<file path="config.mk">
export PLATFORM = asap7
export DESIGN_NAME = vec_mul_seq_ctrl
export DESIGN_NICKNAME = d
export VERILOG_FILES = /design/src/rtl/vec_mul_pkg.sv /design/src/rtl/vec_mul_valid_pipe.sv /design/src/rtl/vec_mul_seq_ctrl.sv
export SDC_FILE = /design/constraint.sdc
export NUM_CORES = 1
export LEC_CHECK = 0
export ABC_AREA = 1
export BUFFER_PORTS_ARGS = -buffer_cell BUFx2_ASAP7_75t_R
export CORE_MARGIN = 0.75
export CORE_UTILIZATION = 60
export CORNER = BC
export DETAILED_ROUTE_END_ITERATION = 12
export PLACE_DENSITY = 0.84
export RECOVER_POWER = 50
export SLEW_MARGIN = 20
export SYNTH_ARGS = -nofsm -noshare
export SYNTH_HDL_FRONTEND = slang
export SYNTH_SLANG_ARGS = --single-unit
</file>
<file path="constraint.sdc">
# times in ps, capacitances in fF
create_clock -name clk -period 476 [get_ports clk]
set_clock_uncertainty 20 [all_clocks]
set_input_delay 47.6 -clock clk [delete_from_list [all_inputs] [get_ports clk]]
set_output_delay 47.6 -clock clk [all_outputs]
set_load 0.5 [all_outputs]
</file>
<file path="src/rtl/vec_mul_pkg.sv">
// Shared definitions for the vector-multiplier sequencer: default widths
// and the job-engine state encoding.
package vec_mul_pkg;

    localparam int DEF_ADDRESSSIZE = 10;
    localparam int DEF_CNT_BW      = 8;

    // Job engine states, in the order a full job walks through them.
    typedef enum logic [2:0] {
        ST_IDLE   = 3'd0,
        ST_WPOP   = 3'd1,
        ST_WLAT   = 3'd2,
        ST_STREAM = 3'd3,
        ST_DRAIN  = 3'd4,
        ST_DONE   = 3'd5
    } seqState_e;

endpackage

</file>
<file path="src/rtl/vec_mul_valid_pipe.sv">
// PIPE_LAT-deep valid shift register that mirrors the vec_mul pipeline.
// tap_o marks the cycle a result is ready to be written back; empty_o means
// nothing will be left in flight once the current cycle's shift completes.
module vec_mul_valid_pipe #(
    parameter int PIPE_LAT = 3
) (
    input  logic clk,
    input  logic rst,
    input  logic valid_i,
    output logic tap_o,
    output logic empty_o
);

    logic [PIPE_LAT-1:0] pipe_q;

    generate
        if (PIPE_LAT == 1) begin : g_single
            // Single stage: the valid bit simply follows the issue by one cycle.
            always_ff @(posedge clk or posedge rst) begin
                if (rst) begin
                    pipe_q <= '0;
                end else begin
                    pipe_q <= valid_i;
                end
            end

            assign empty_o = ~valid_i;
        end else begin : g_multi
            // Shift each issued valid bit one stage towards the tap per cycle.
            always_ff @(posedge clk or posedge rst) begin
                if (rst) begin
                    pipe_q <= '0;
                end else begin
                    pipe_q <= {pipe_q[PIPE_LAT-2:0], valid_i};
                end
            end

            // The tap stage leaves this cycle, so only the earlier stages and
            // the incoming bit decide whether anything remains in flight.
            assign empty_o = ~valid_i && (pipe_q[PIPE_LAT-2:0] == '0);
        end
    endgenerate

    assign tap_o = pipe_q[PIPE_LAT-1];

endmodule

</file>
<file path="src/rtl/vec_mul_seq_ctrl.sv">
// Start/done job engine for the UB -> vec_mul -> results SRAM datapath.
// Optionally pops new weights, streams vec_count UB addresses and writes
// each result row back PIPE_LAT cycles after its address was issued.
module vec_mul_seq_ctrl
    import vec_mul_pkg::*;
#(
    parameter int ADDRESSSIZE = DEF_ADDRESSSIZE,
    parameter int CNT_BW      = DEF_CNT_BW,
    parameter int PIPE_LAT    = 3,
    parameter int WLOAD_LAT   = 1
) (
    input  logic                   clk,
    input  logic                   rst,
    input  logic                   start,
    input  logic                   load_weights,
    input  logic [CNT_BW-1:0]      vec_count,
    input  logic [ADDRESSSIZE-1:0] ub_base,
    input  logic [ADDRESSSIZE-1:0] res_base,
    input  logic                   fifo_empty,
    output logic                   busy,
    output logic                   done,
    output logic                   err_no_weights,
    output logic                   fifo_read_enable,
    output logic                   weight_reload,
    output logic [ADDRESSSIZE-1:0] ub_address,
    output logic                   res_write_enable,
    output logic [ADDRESSSIZE-1:0] res_address
);

    localparam int WL_BW = (WLOAD_LAT > 1) ? $clog2(WLOAD_LAT) : 1;
    localparam logic [WL_BW-1:0] WL_LAST = WL_BW'(WLOAD_LAT - 1);

    seqState_e               state_q, state_d;
    logic [CNT_BW-1:0]       vecCount_q;
    logic [ADDRESSSIZE-1:0]  ubBase_q;
    logic [ADDRESSSIZE-1:0]  resBase_q;
    logic [CNT_BW-1:0]       rdIdx_q;
    logic [CNT_BW-1:0]       wrIdx_q;
    logic [WL_BW-1:0]        wlatCnt_q;
    logic                    errPulse_q;
    logic                    pipeTap;
    logic                    pipeEmpty;
    logic                    acceptStart;

    // Jobs are only taken from IDLE; start at any other time is ignored.
    assign acceptStart = (state_q == ST_IDLE) && start;

    vec_mul_valid_pipe #(
        .PIPE_LAT (PIPE_LAT)
    ) u_validPipe (
        .clk     (clk),
        .rst     (rst),
        .valid_i (state_q == ST_STREAM),
        .tap_o   (pipeTap),
        .empty_o (pipeEmpty)
    );

    // State register.
    always_ff @(posedge clk or posedge rst) begin
        if (rst) begin
            state_q <= ST_IDLE;
        end else begin
            state_q <= state_d;
        end
    end

    // Job fields, read/write indices, weight-latency counter and error pulse.
    always_ff @(posedge clk or posedge rst) begin
        if (rst) begin
            vecCount_q <= '0;
            ubBase_q   <= '0;
            resBase_q  <= '0;
            rdIdx_q    <= '0;
            wrIdx_q    <= '0;
            wlatCnt_q  <= '0;
            errPulse_q <= 1'b0;
        end else begin
            errPulse_q <= acceptStart && load_weights && fifo_empty;
            if (acceptStart) begin
                vecCount_q <= vec_count;
                ubBase_q   <= ub_base;
                resBase_q  <= res_base;
                rdIdx_q    <= '0;
                wrIdx_q    <= '0;
                wlatCnt_q  <= '0;
            end else begin
                if (state_q == ST_STREAM) begin
                    rdIdx_q <= rdIdx_q + CNT_BW'(1);
                end
                if (pipeTap) begin
                    wrIdx_q <= wrIdx_q + CNT_BW'(1);
                end
                if (state_q == ST_WLAT) begin
                    wlatCnt_q <= wlatCnt_q + WL_BW'(1);
                end
            end
        end
    end

    // Next-state decode plus all control strobes and address generation.
    always_comb begin
        state_d          = state_q;
        busy             = 1'b0;
        done             = 1'b0;
        fifo_read_enable = 1'b0;
        weight_reload    = 1'b0;
        ub_address       = '0;
        res_write_enable = pipeTap;
        res_address      = '0;
        err_no_weights   = errPulse_q;

        if (pipeTap) begin
            res_address = resBase_q + ADDRESSSIZE'(wrIdx_q);
        end

        unique case (state_q)
            ST_IDLE: begin
                if (start) begin
                    if (load_weights) begin
                        if (!fifo_empty) begin
                            state_d = ST_WPOP;
                        end
                    end else if (vec_count == '0) begin
                        state_d = ST_DONE;
                    end else begin
                        state_d = ST_STREAM;
                    end
                end
            end
            ST_WPOP: begin
                busy             = 1'b1;
                fifo_read_enable = 1'b1;
                state_d          = ST_WLAT;
            end
            ST_WLAT: begin
                busy = 1'b1;
                if (wlatCnt_q == WL_LAST) begin
                    weight_reload = 1'b1;
                    state_d       = (vecCount_q == '0) ? ST_DONE : ST_STREAM;
                end
            end
            ST_STREAM: begin
                busy       = 1'b1;
                ub_address = ubBase_q + ADDRESSSIZE'(rdIdx_q);
                if (rdIdx_q == vecCount_q - CNT_BW'(1)) begin
                    state_d = ST_DRAIN;
                end
            end
            ST_DRAIN: begin
                busy = 1'b1;
                if (pipeEmpty) begin
                    state_d = ST_DONE;
                end
            end
            ST_DONE: begin
                done    = 1'b1;
                state_d = ST_IDLE;
            end
            default: begin
                state_d = ST_IDLE;
            end
        endcase
    end

endmodule
</file>
==> results of run 1 <==
## final cells by class
| type | count | area (um^2) |
|---|---|---|
| tap | 70 | 2.041 |
| fill | 498 | 25.59 |
| tie | 52 | 2.274 |
| clock inverter | 3 | 0.2770 |
| inverter | 79 | 3.543 |
| clock buffer | 5 | 0.3645 |
| multi-input combinational | 310 | 31.71 |
| sequential | 52 | 19.71 |
| timing repair buffer | 80 | 5.832 |
## layer usage
metal	share of wire [%]	wire (um)
M2	31	315
M3	57	573
M7	0	0
M5	3.3	33
M6	0	0
M4	7.9	79
## state kept, by name, indices dropped and copies added, names as in the netlist
register	count
err_no_weights	1
state_q	3
wrIdx_q	8
u_validPipe.pipe_q	3
rdIdx_q	8
resBase_q	10
ubBase_q	10
vecCount_q	8
wlatCnt_q	1
## cells in the final DEF, fill, tap and decap left out, drive strengths merged, types with 2 or more instances in the layout
| cell type | netlist | layout |
|---|---|---|
| DFFASRHQN | 52 | 52 |
| AND2 | 18 | 18 |
| NOR2 | 51 | 51 |
| AO21 | 48 | 48 |
| NAND2 | 51 | 51 |
| NAND3 | 11 | 11 |
| BUF | 14 | 85 |
| XOR2 | 7 | 7 |
| AND3 | 50 | 50 |
| TIEHI | 1 | 52 |
| OA21 | 19 | 19 |
| OAI21 | 20 | 20 |
| AOI21 | 21 | 21 |
| INV | 79 | 82 |
| XNOR2 | 4 | 4 |
| FA | 2 | 2 |
| OR2 | 2 | 2 |
## where the power goes
part	leakage (uW)	total (uW)	internal [uW]	switching (uW)
logic	0.0282	688	305	383
clock network	0.000429	78.0	19.7	58.3
registers	0.00579	329	246	83.4
## critical path, cell delays in order (launching register included)
cell,delay (ps)
DFFASRHQNx1,64
NOR2x1,19
FAx1,19
INVx1,14
NAND3x1,17
AOI21x1,15
AO21x1,22
NAND2x1,12
XNOR2x2,27
NOR2x1,6
BUFx2,14
## kinds of logic (layout without fill, tap and decap cells)
logic type	count (synthesis)	count (layout)
and+or+nand+nor	186	186
AOI/OAI and AO/OA	111	111
buffers and inverters	93	167
DFF	52	52
xor gates and xnor gates	11	11
adders and majority gates	2	2
other	1	52
## how the worst max path moves through the flow
| stage | from | endpoint | slack (ps) | cells after the start |
|---|---|---|---|---|
| 2_1_floorplan | wrIdx_q[0] | res_address[9] | 211 | 9 |
| 3_3_place_gp | start | wrIdx_q[6] | 189 | 5 |
| 3_5_place_dp | start | wrIdx_q[6] | 185 | 5 |
| 4_1_cts | wrIdx_q[0] | res_address[9] | 134 | 10 |
| 5_1_grt | wrIdx_q[0] | res_address[9] | 123 | 10 |
| 6_report | wrIdx_q[0] | res_address[9] | 135 | 10 |
## metrics by stage
step | setup slack [ps] | util, %
floorplan | 210.8 | -
global placement | 189.1 | 69.74
detailed placement | 184.6 | 69.74
CTS | 133.5 | 71.40
global route | 123.2 | 71.99
finish | 134.7 | 71.99
==> out/qor.csv, run 1 <==
metric;value;unit
Async SR Flop Fraction;100.0;%
GPL Wtd Cong;0.5442;
initial cell density of the core;61.47;%
Crit Path Class;flop to primary output;
port bufs;58;
PwrDens;16660;nW/um^2
all-layer global routing usage;10.13;%
cell taking the most area after synthesis;DFFASRHQNx1;
routed vias;4113;
Setup crit end kind;primary output;
Netlist Area Pre-Place;56.15;um^2
TritonCTS Buffers;5;
Hold Buf Count CTS;12;
maxcap violations;0;
Lkg Pwr;0.03442;uW
synth unique cells;32;
M3 global-route usage;24.52;%
WP data arrival;274;ps
hold_sp;vec_count[5];
HPWL after DPL;776.4;um
layout cell share with drive strength beyond 1;27.37;%
via count of the first global-routing pass;3910;
drc violations;0;
FF+latch count, synth;52;
I/O pins;59;
Area Growth Syn to Fin;17.11;%
M2 usage;19.72;%
synth cell count leaders;INVx1, DFFASRHQNx1, AND3x1, AO21x1, NOR2x1;
H-tree depth;2;
most frequent cell after synthesis;INVx1;
RSZ-0062 raised after global routing;no;
main combinational cell family by area after synthesis;simple AND/OR/NAND/NOR gates;
Worst-Skew Late Latency;45;ps
Die Ht;11.17;um
row cnt;35;
peak supply drop;0.005182;V
most used routing layer;M3;
Post-Route WL;1.001;mm
top cells by area, synth;DFFASRHQNx1, AND3x1, AO21x1;
CTS resizes;0;
Max Fclk;2930;MHz
post-route setup TNS;0;ps
top_reg_cell synth;DFFASRHQNx1;
initial DRC count;81;
post-synthesis sequential area ratio;35.11;%
post-route cell area;65.76;um^2
Final Max Slew Viols;0;
Register-to-Register Path Depth;5;
overall die area;124.8;um^2
Min Hold Slack;2.337;ps
fin nets;615;
DRT antenna net count;0;
Placed Cells;623;
Crit Path Max Fanout;4;
Worst EP required;408;ps
placed cell area;63.70;um^2
Via density;6.318;
die width;11.17;um
total power;1095;uW
reg-to-reg setup timing slack;166;ps
FF-to-FF End;wrIdx_q[6];
worst hold path class;input port to flop;
xor/xnor cell area share of the yosys netlist;3.142;%
syn_area_per_cell;0.1231;um^2
fin crit share;71.70;%
core area;91.34;um^2
post-layout min period;341.3;ps
WL per Instance;1.538;um
pin count of the biggest net entering global routing;53;
Final Hold Viols;0;
CTS Buffer Depth;2;
GR M4 Demand/Resource;1.788;%
Worst Hold End;vecCount_q[5];
outcome;finished, final reports clean;
GRT overflow;0;
clock root buffer;BUFx2;
Clock Sinks;52;
antenna cells;0;
Simple-Gate Fraction of Synth Area;32.33;%
reg-to-reg startpoint;state_q[0];
post-synthesis compound-gate area fraction;20.28;%
TritonRoute pass-1 iters;2;
total setup buffers inserted after CTS;0;
Worst-Margin Slew;169.7;ps
Final Non-Filler Cells;651;
Synth top area share;35.11;%
# setup viols final;0;
Worst setup SP type;flop;
Slew headroom;46.96;%
clock-pin transition on the worst setup and hold timing paths;39;ps
TritonCTS clock tree;built;
Post-Syn Instances;456;
yosys warns;1;
post-synthesis adder-cell area fraction;0.7271;%
hold path cells;3;
first-pass GRT wire length;1.656;mm
Power figures use the tool's default switching activity.
==> run 2, diff against run 1 <==
--- a/config.mk
+++ b/config.mk
@@ -8,10 +8,10 @@
 export ABC_AREA = 1
 export BUFFER_PORTS_ARGS = -buffer_cell BUFx2_ASAP7_75t_R
 export CORE_MARGIN = 0.75
-export CORE_UTILIZATION = 60
+export CORE_UTILIZATION = 53
 export CORNER = BC
 export DETAILED_ROUTE_END_ITERATION = 12
-export PLACE_DENSITY = 0.84
+export PLACE_DENSITY = 0.79
 export RECOVER_POWER = 50
 export SLEW_MARGIN = 20
 export SYNTH_ARGS = -nofsm -noshare
==> constraint.sdc (replaced) <==
# times in ps, capacitances in fF
create_clock -name clk -period 279 [get_ports clk]
set_clock_uncertainty 20 [all_clocks]
set_input_delay 27.9 -clock clk [delete_from_list [all_inputs] [get_ports clk]]
set_output_delay 27.9 -clock clk [all_outputs]
set_load 0.5 [all_outputs]
==> run 2 against run 1 <==
Against the previous run:
- the run now ends with negative setup slack unresolved
- global-route usage is essentially flat
- die area is 11% higher
- hold slack improved by 2.7 ps
- via count rose by 9.5%
- critical endpoint unchanged
==> out/qor.csv, run 2 (synthesis gave the netlist of run 1 again) <==
metric;value;unit
outcome;finished, violations left;
violations in the final reports;negative setup slack;
Placed Cells;637;
CP max stage delay;49;ps
Via density;6.109;
post-layout min period;295.5;ps
fin crit share;105.9;%
worst hold path class;input port to flop;
TritonCTS clock tree;built;
core area;102.5;um^2
Setup crit end kind;primary output;
CP cell instances;NOR2x1 > FAx1 > INVx1 > NAND3x1 > AOI21x1 > AO21x1 > NAND2x1 > XNOR2x2 > NOR2x1 > BUFx3;
Final Max Slew Viols;0;
Regs by FF count;resBase_q: 10 flops, ubBase_q: 10 flops;
post-route cell area;72.77;um^2
I/O pins;59;
Worst-Margin Slew;180.7;ps
GPL Wtd Cong;0.5763;
Final Non-Filler Cells;737;
Slew headroom;43.52;%
layout cell share with drive strength beyond 1;37.41;%
HPWL after DPL;809.6;um
row cnt;37;
via count of the first global-routing pass;4479;
placed cell area;64.75;um^2
Clock Sinks;52;
clock root buffer;BUFx2;
fin nets;697;
commonest cells after routing, fill and taps aside;BUFx2, INVx1, DFFASRHQNx1, TIEHIx1;
Worst EP required;231;ps
H-tree depth;2;
overall die area;139.1;um^2
Final Hold Viols;0;
post-route setup slack;-16.46;ps
Crit Path Class;flop to primary output;
maxcap violations;0;
routed vias;4502;
Crit Path Max Fanout;3;
Post-Route WL;1.116;mm
antenna cells;0;
die width;11.79;um
first-pass GRT wire length;1.857;mm
clock-pin transition on the worst setup and hold timing paths;35;ps
TritonRoute pass-1 iters;4;
Area Growth Syn to Fin;29.60;%
peak supply drop;0.01146;V
GRT overflow;0;
Max Fclk;3385;MHz
Die Ht;11.79;um
CTS Buffer Depth;2;
RSZ-0062 raised after global routing;yes;
TritonCTS Buffers;5;
utilization after layout;71.00;%
most used cell along the critical path;NOR2x1;
drc violations;0;
Worst-Skew Late Latency;44;ps
PwrDens;28250;nW/um^2
Min Hold Slack;5.083;ps
# setup viols final;7;
Worst setup SP type;flop;
port bufs;58;
initial DRC count;110;
commonest non-fill, non-tap cell in the layout;BUFx2;
initial cell density of the core;54.78;%
WL per Instance;1.514;um
DRT antenna net count;0;
WP data arrival;248;ps
pin count of the biggest net entering global routing;53;
Lkg Pwr;0.04022;uW
critical path's slowest cell;DFFASRHQNx1;
all-layer global routing usage;10.14;%
[run 2: stage by stage]
stage / setup WS, ps / setup TNS [ps] / total power (uW)
3_5_place_dp: 21.32 / 0 / 1770
4_1_cts: -15.51 / -44.37 / 2028
5_1_grt: -28.16 / -129.4 / 2133
6_report: -16.46 / -48.48 / 2056
2_1_floorplan: 33.53 / 0 / 1588
3_3_place_gp: 25.21 / 0 / 1749
[run 2: timing repair]
action,4_1_cts,5_1_grt
hold endpoints to repair,51,0
pin swaps,11,6
hold buffers,72,0
setup buffers,15,5
setup endpoints to repair,11,10
cloned,0,0
resized for setup,10,6
[run 2: worst max-delay path, delay by kind of cell, from the launching register on]
| family | cells | cell delay (ps) |
|---|---|---|
| fa+ha+maj | 1 | 18 |
| xor+xnor | 1 | 27 |
| compound gates | 2 | 32 |
| flops | 1 | 49 |
| buf+inv | 2 | 26 |
| simple gates | 4 | 51 |
[run 2: power breakdown]
| group | switching [uW] | internal [uW] |
|---|---|---|
| registers | 111 | 420 |
| logic | 733 | 647 |
| clock network | 89.8 | 55.6 |
| total | 933 | 1120 |
[run 2: path summary, 6_finish.rpt]
kind	from	endpoint	slack (ps)	cells past startpoint
setup / recovery	wrIdx_q[0]	res_address[9]	-16	10
hold / removal	ub_base[7]	ubBase_q[7]	5	5
setup reg to reg	vecCount_q[1]	state_q[1]	36	9
hold reg to reg	u_validPipe.pipe_q[0]	u_validPipe.pipe_q[1]	16	1
max in group asynchronous	rst	ubBase_q[8]	179	4
min in group asynchronous	rst	resBase_q[1]	16	4
[run 2: area by class of cell]
| class | count | area [um^2] |
|---|---|---|
| Tie cell | 52 | 2.274 |
| Multi-Input combinational cell | 310 | 31.83 |
| Inverter | 79 | 3.616 |
| Clock buffer | 7 | 0.6707 |
| Tap cell | 74 | 2.158 |
| Timing Repair Buffer | 162 | 12.44 |
| Fill cell | 546 | 29.73 |
| Sequential cell | 52 | 19.71 |
| Clock inverter | 1 | 0.07290 |
[run 2: routing by layer]
| metal | wire length [um] | part of all wire (%) | GRT usage, % | vias to the layer above |
|---|---|---|---|---|
| M4 | 95 | 8.5 | 1.978 | 55 |
| M1 | - | - | - | 1810 |
| M7 | 0 | 0 | 0 | - |
| M3 | 639 | 57 | 24.92 | 252 |
| M5 | 39 | 3.5 | 2.503 | 0 |
| M6 | 0 | 0 | 0 | 0 |
| M2 | 343 | 31 | 19.21 | 2385 |
==> run 3, diff against run 2 <==
==> constraint.sdc (replaced) <==
# times in ps, capacitances in fF
create_clock -name clk -period 250 [get_ports clk]
set_clock_uncertainty 20 [all_clocks]
set_input_delay 25 -clock clk [delete_from_list [all_inputs] [get_ports clk]]
set_output_delay 25 -clock clk [all_outputs]
set_load 0.5 [all_outputs]
==> run 3 against run 2 <==
Against the previous run:
- the run still ends with negative setup slack unresolved
- first-iteration DRC count down 41%
- largest power group unchanged
- register-to-register slack worse by 24 ps
- sequential share of layout area down 0.42 points
- die area unchanged
- critical path depth unchanged
==> out/qor.csv, run 3 (synthesis gave the netlist of run 1 again) <==
metric;value;unit
WL per Instance;1.519;um
GRT overflow;0;
Slew headroom;45.23;%
CTS Buffer Depth;2;
FF-to-FF End;state_q[1];
WP depth;10;
Clock Sinks;52;
outcome;finished, violations left;
routed vias;4519;
fin nets;708;
Max Fclk;3435;MHz
commonest non-fill, non-tap cell in the layout;BUFx2;
reg-to-reg startpoint;vecCount_q[0];
violations in the final reports;negative setup slack;
TritonCTS clock tree;built;
H-tree depth;2;
Crit Path Max Fanout;2;
clock root buffer;BUFx2;
# setup viols final;13;
antenna cells;0;
most used cell along the critical path;NOR2x1;
I/O pins;59;
row cnt;37;
Worst-Skew Late Latency;43;ps
post-layout min period;291.1;ps
drc violations;0;
delay-heaviest family, CP;simple AND/OR/NAND/NOR gates;
Worst EP required;205;ps
core area;102.5;um^2
pin count of the biggest net entering global routing;53;
Via density;6.041;
RSZ-0062 raised after global routing;yes;
TritonRoute pass-1 iters;4;
Post-Route WL;1.136;mm
Critical path origin;resBase_q[0];
critical path's slowest cell;DFFASRHQNx1;
WP data arrival;246;ps
DRT antenna net count;0;
maxcap violations;0;
Setup crit end kind;primary output;
initial DRC count;65;
peak supply drop;0.01330;V
Area Growth Syn to Fin;31.65;%
FF+latch area;19.71;um^2
WP buf/inv;2;
CP max stage delay;49;ps
Crit Path Class;flop to primary output;
placed cell area;66.00;um^2
layout cell share with drive strength beyond 1;38.58;%
hold path cells;5;
Regs by FF count;resBase_q: 10 flops, ubBase_q: 10 flops;
initial cell density of the core;54.78;%
via count of the first global-routing pass;4505;
port bufs;58;
Worst setup SP type;flop;
HPWL after DPL;804.5;um
CP cell instances;NOR2x1 > FAx1 > INVx1 > NAND3x1 > AOI21x1 > AO21x1 > NAND2x1 > XNOR2x2 > NOR2x1 > BUFx3;
utilization after layout;72.12;%
all-layer global routing usage;10.38;%
fin crit share;116.4;%
Worst-Margin Slew;175.3;ps
PwrDens;31930;nW/um^2
clock-pin transition on the worst setup and hold timing paths;35;ps
die width;11.79;um
Lkg Pwr;0.04124;uW
first-pass GRT wire length;1.892;mm
worst hold path class;input port to flop;
overall die area;139.1;um^2
CP endpoint;res_address[9];
post-route cell area;73.92;um^2
TritonCTS Buffers;5;
Register-to-Register Path Depth;9;
Final Max Slew Viols;0;
commonest cells after routing, fill and taps aside;BUFx2, INVx1, DFFASRHQNx1, TIEHIx1, BUFx3;
GPL Wtd Cong;0.5780;
multi-input logic area;31.73;um^2
number of fill cells;538;
reg-to-reg setup timing slack;12;ps
post-route setup slack;-41.10;ps
Final Hold Viols;0;
Die Ht;11.79;um
[run 3: cell types whose count changed in the layout (fill, tap and decap cells not counted), sizes merged]
| cell | delta |
|---|---|
| BUF | +11 |
[run 3: repair_timing]
item                                   CTS  global route
pin swaps                               14            16
resized for setup                       24             3
endpoints found under the hold margin   82             0
setup buffers                            9             9
setup endpoints to repair               14            16
hold buffers                            72             0
cloned                                   0             0
[run 3: worst min path at each step]
stage / start / end / slack, ps
final: ub_base[7] / ubBase_q[7] / 4
after global routing: ub_base[7] / ubBase_q[7] / 1
after CTS: ub_base[7] / ubBase_q[7] / 2
after detailed placement: u_validPipe.pipe_q[0] / u_validPipe.pipe_q[1] / 15
after global placement: u_validPipe.pipe_q[0] / u_validPipe.pipe_q[1] / 15
after floorplan: res_base[9] / resBase_q[9] / 8
[run 3: worst reg2reg max path: cells and delay by family, from the launching register on]
family,cells,stage delay (ps)
AND/OR/NAND/NOR,4,89
flip-flops,1,58
AO/OA/AOI/OAI,4,52
buffers and inverters,1,8
[run 3: cell type report]
class	count	area share, %
clock buffer	7	0.9073
tie	52	3.077
multi-input combinational	310	42.92
inverter	79	4.931
sequential	52	26.67
timing repair buffer	173	18.48
clock inverter	1	0.09862
tap	74	2.919
[run 3: power breakdown]
group	switching [uW]	leakage, uW	internal [uW]
combinational	837	0.0349	776
clock	100	0.000538	62.2
sequential	117	0.00579	468
total	1050	0.0412	1310
[run 3: layer usage]
metal,routed length [um],share of wire (%),GRT usage (%),vias up
M7,0,0,0,-
M6,0,0,0,0
M4,94,8.3,1.774,47
M1,-,-,-,1832
M3,678,60,26.37,216
M5,29,2.6,2.141,0
M2,334,29,19.21,2424
[run 3: metrics by stage]
| stage | std cells | power, uW | TNS, ps | hold slack (ps) | setup slack [ps] |
|---|---|---|---|---|---|
| floorplan | 507 | 1772 | 0 | 7.919 | 7.434 |
| global placement | 652 | 2006 | 0 | 14.71 | 11.06 |
| detailed placement | 652 | 2032 | 0 | 15.09 | 7.999 |
| CTS | 740 | 2316 | -317.3 | 1.826 | -43.89 |
| global route | 748 | 2454 | -439.9 | 1.029 | -55.53 |
| finish | 748 | 2360 | -309.4 | 3.550 | -41.10 |
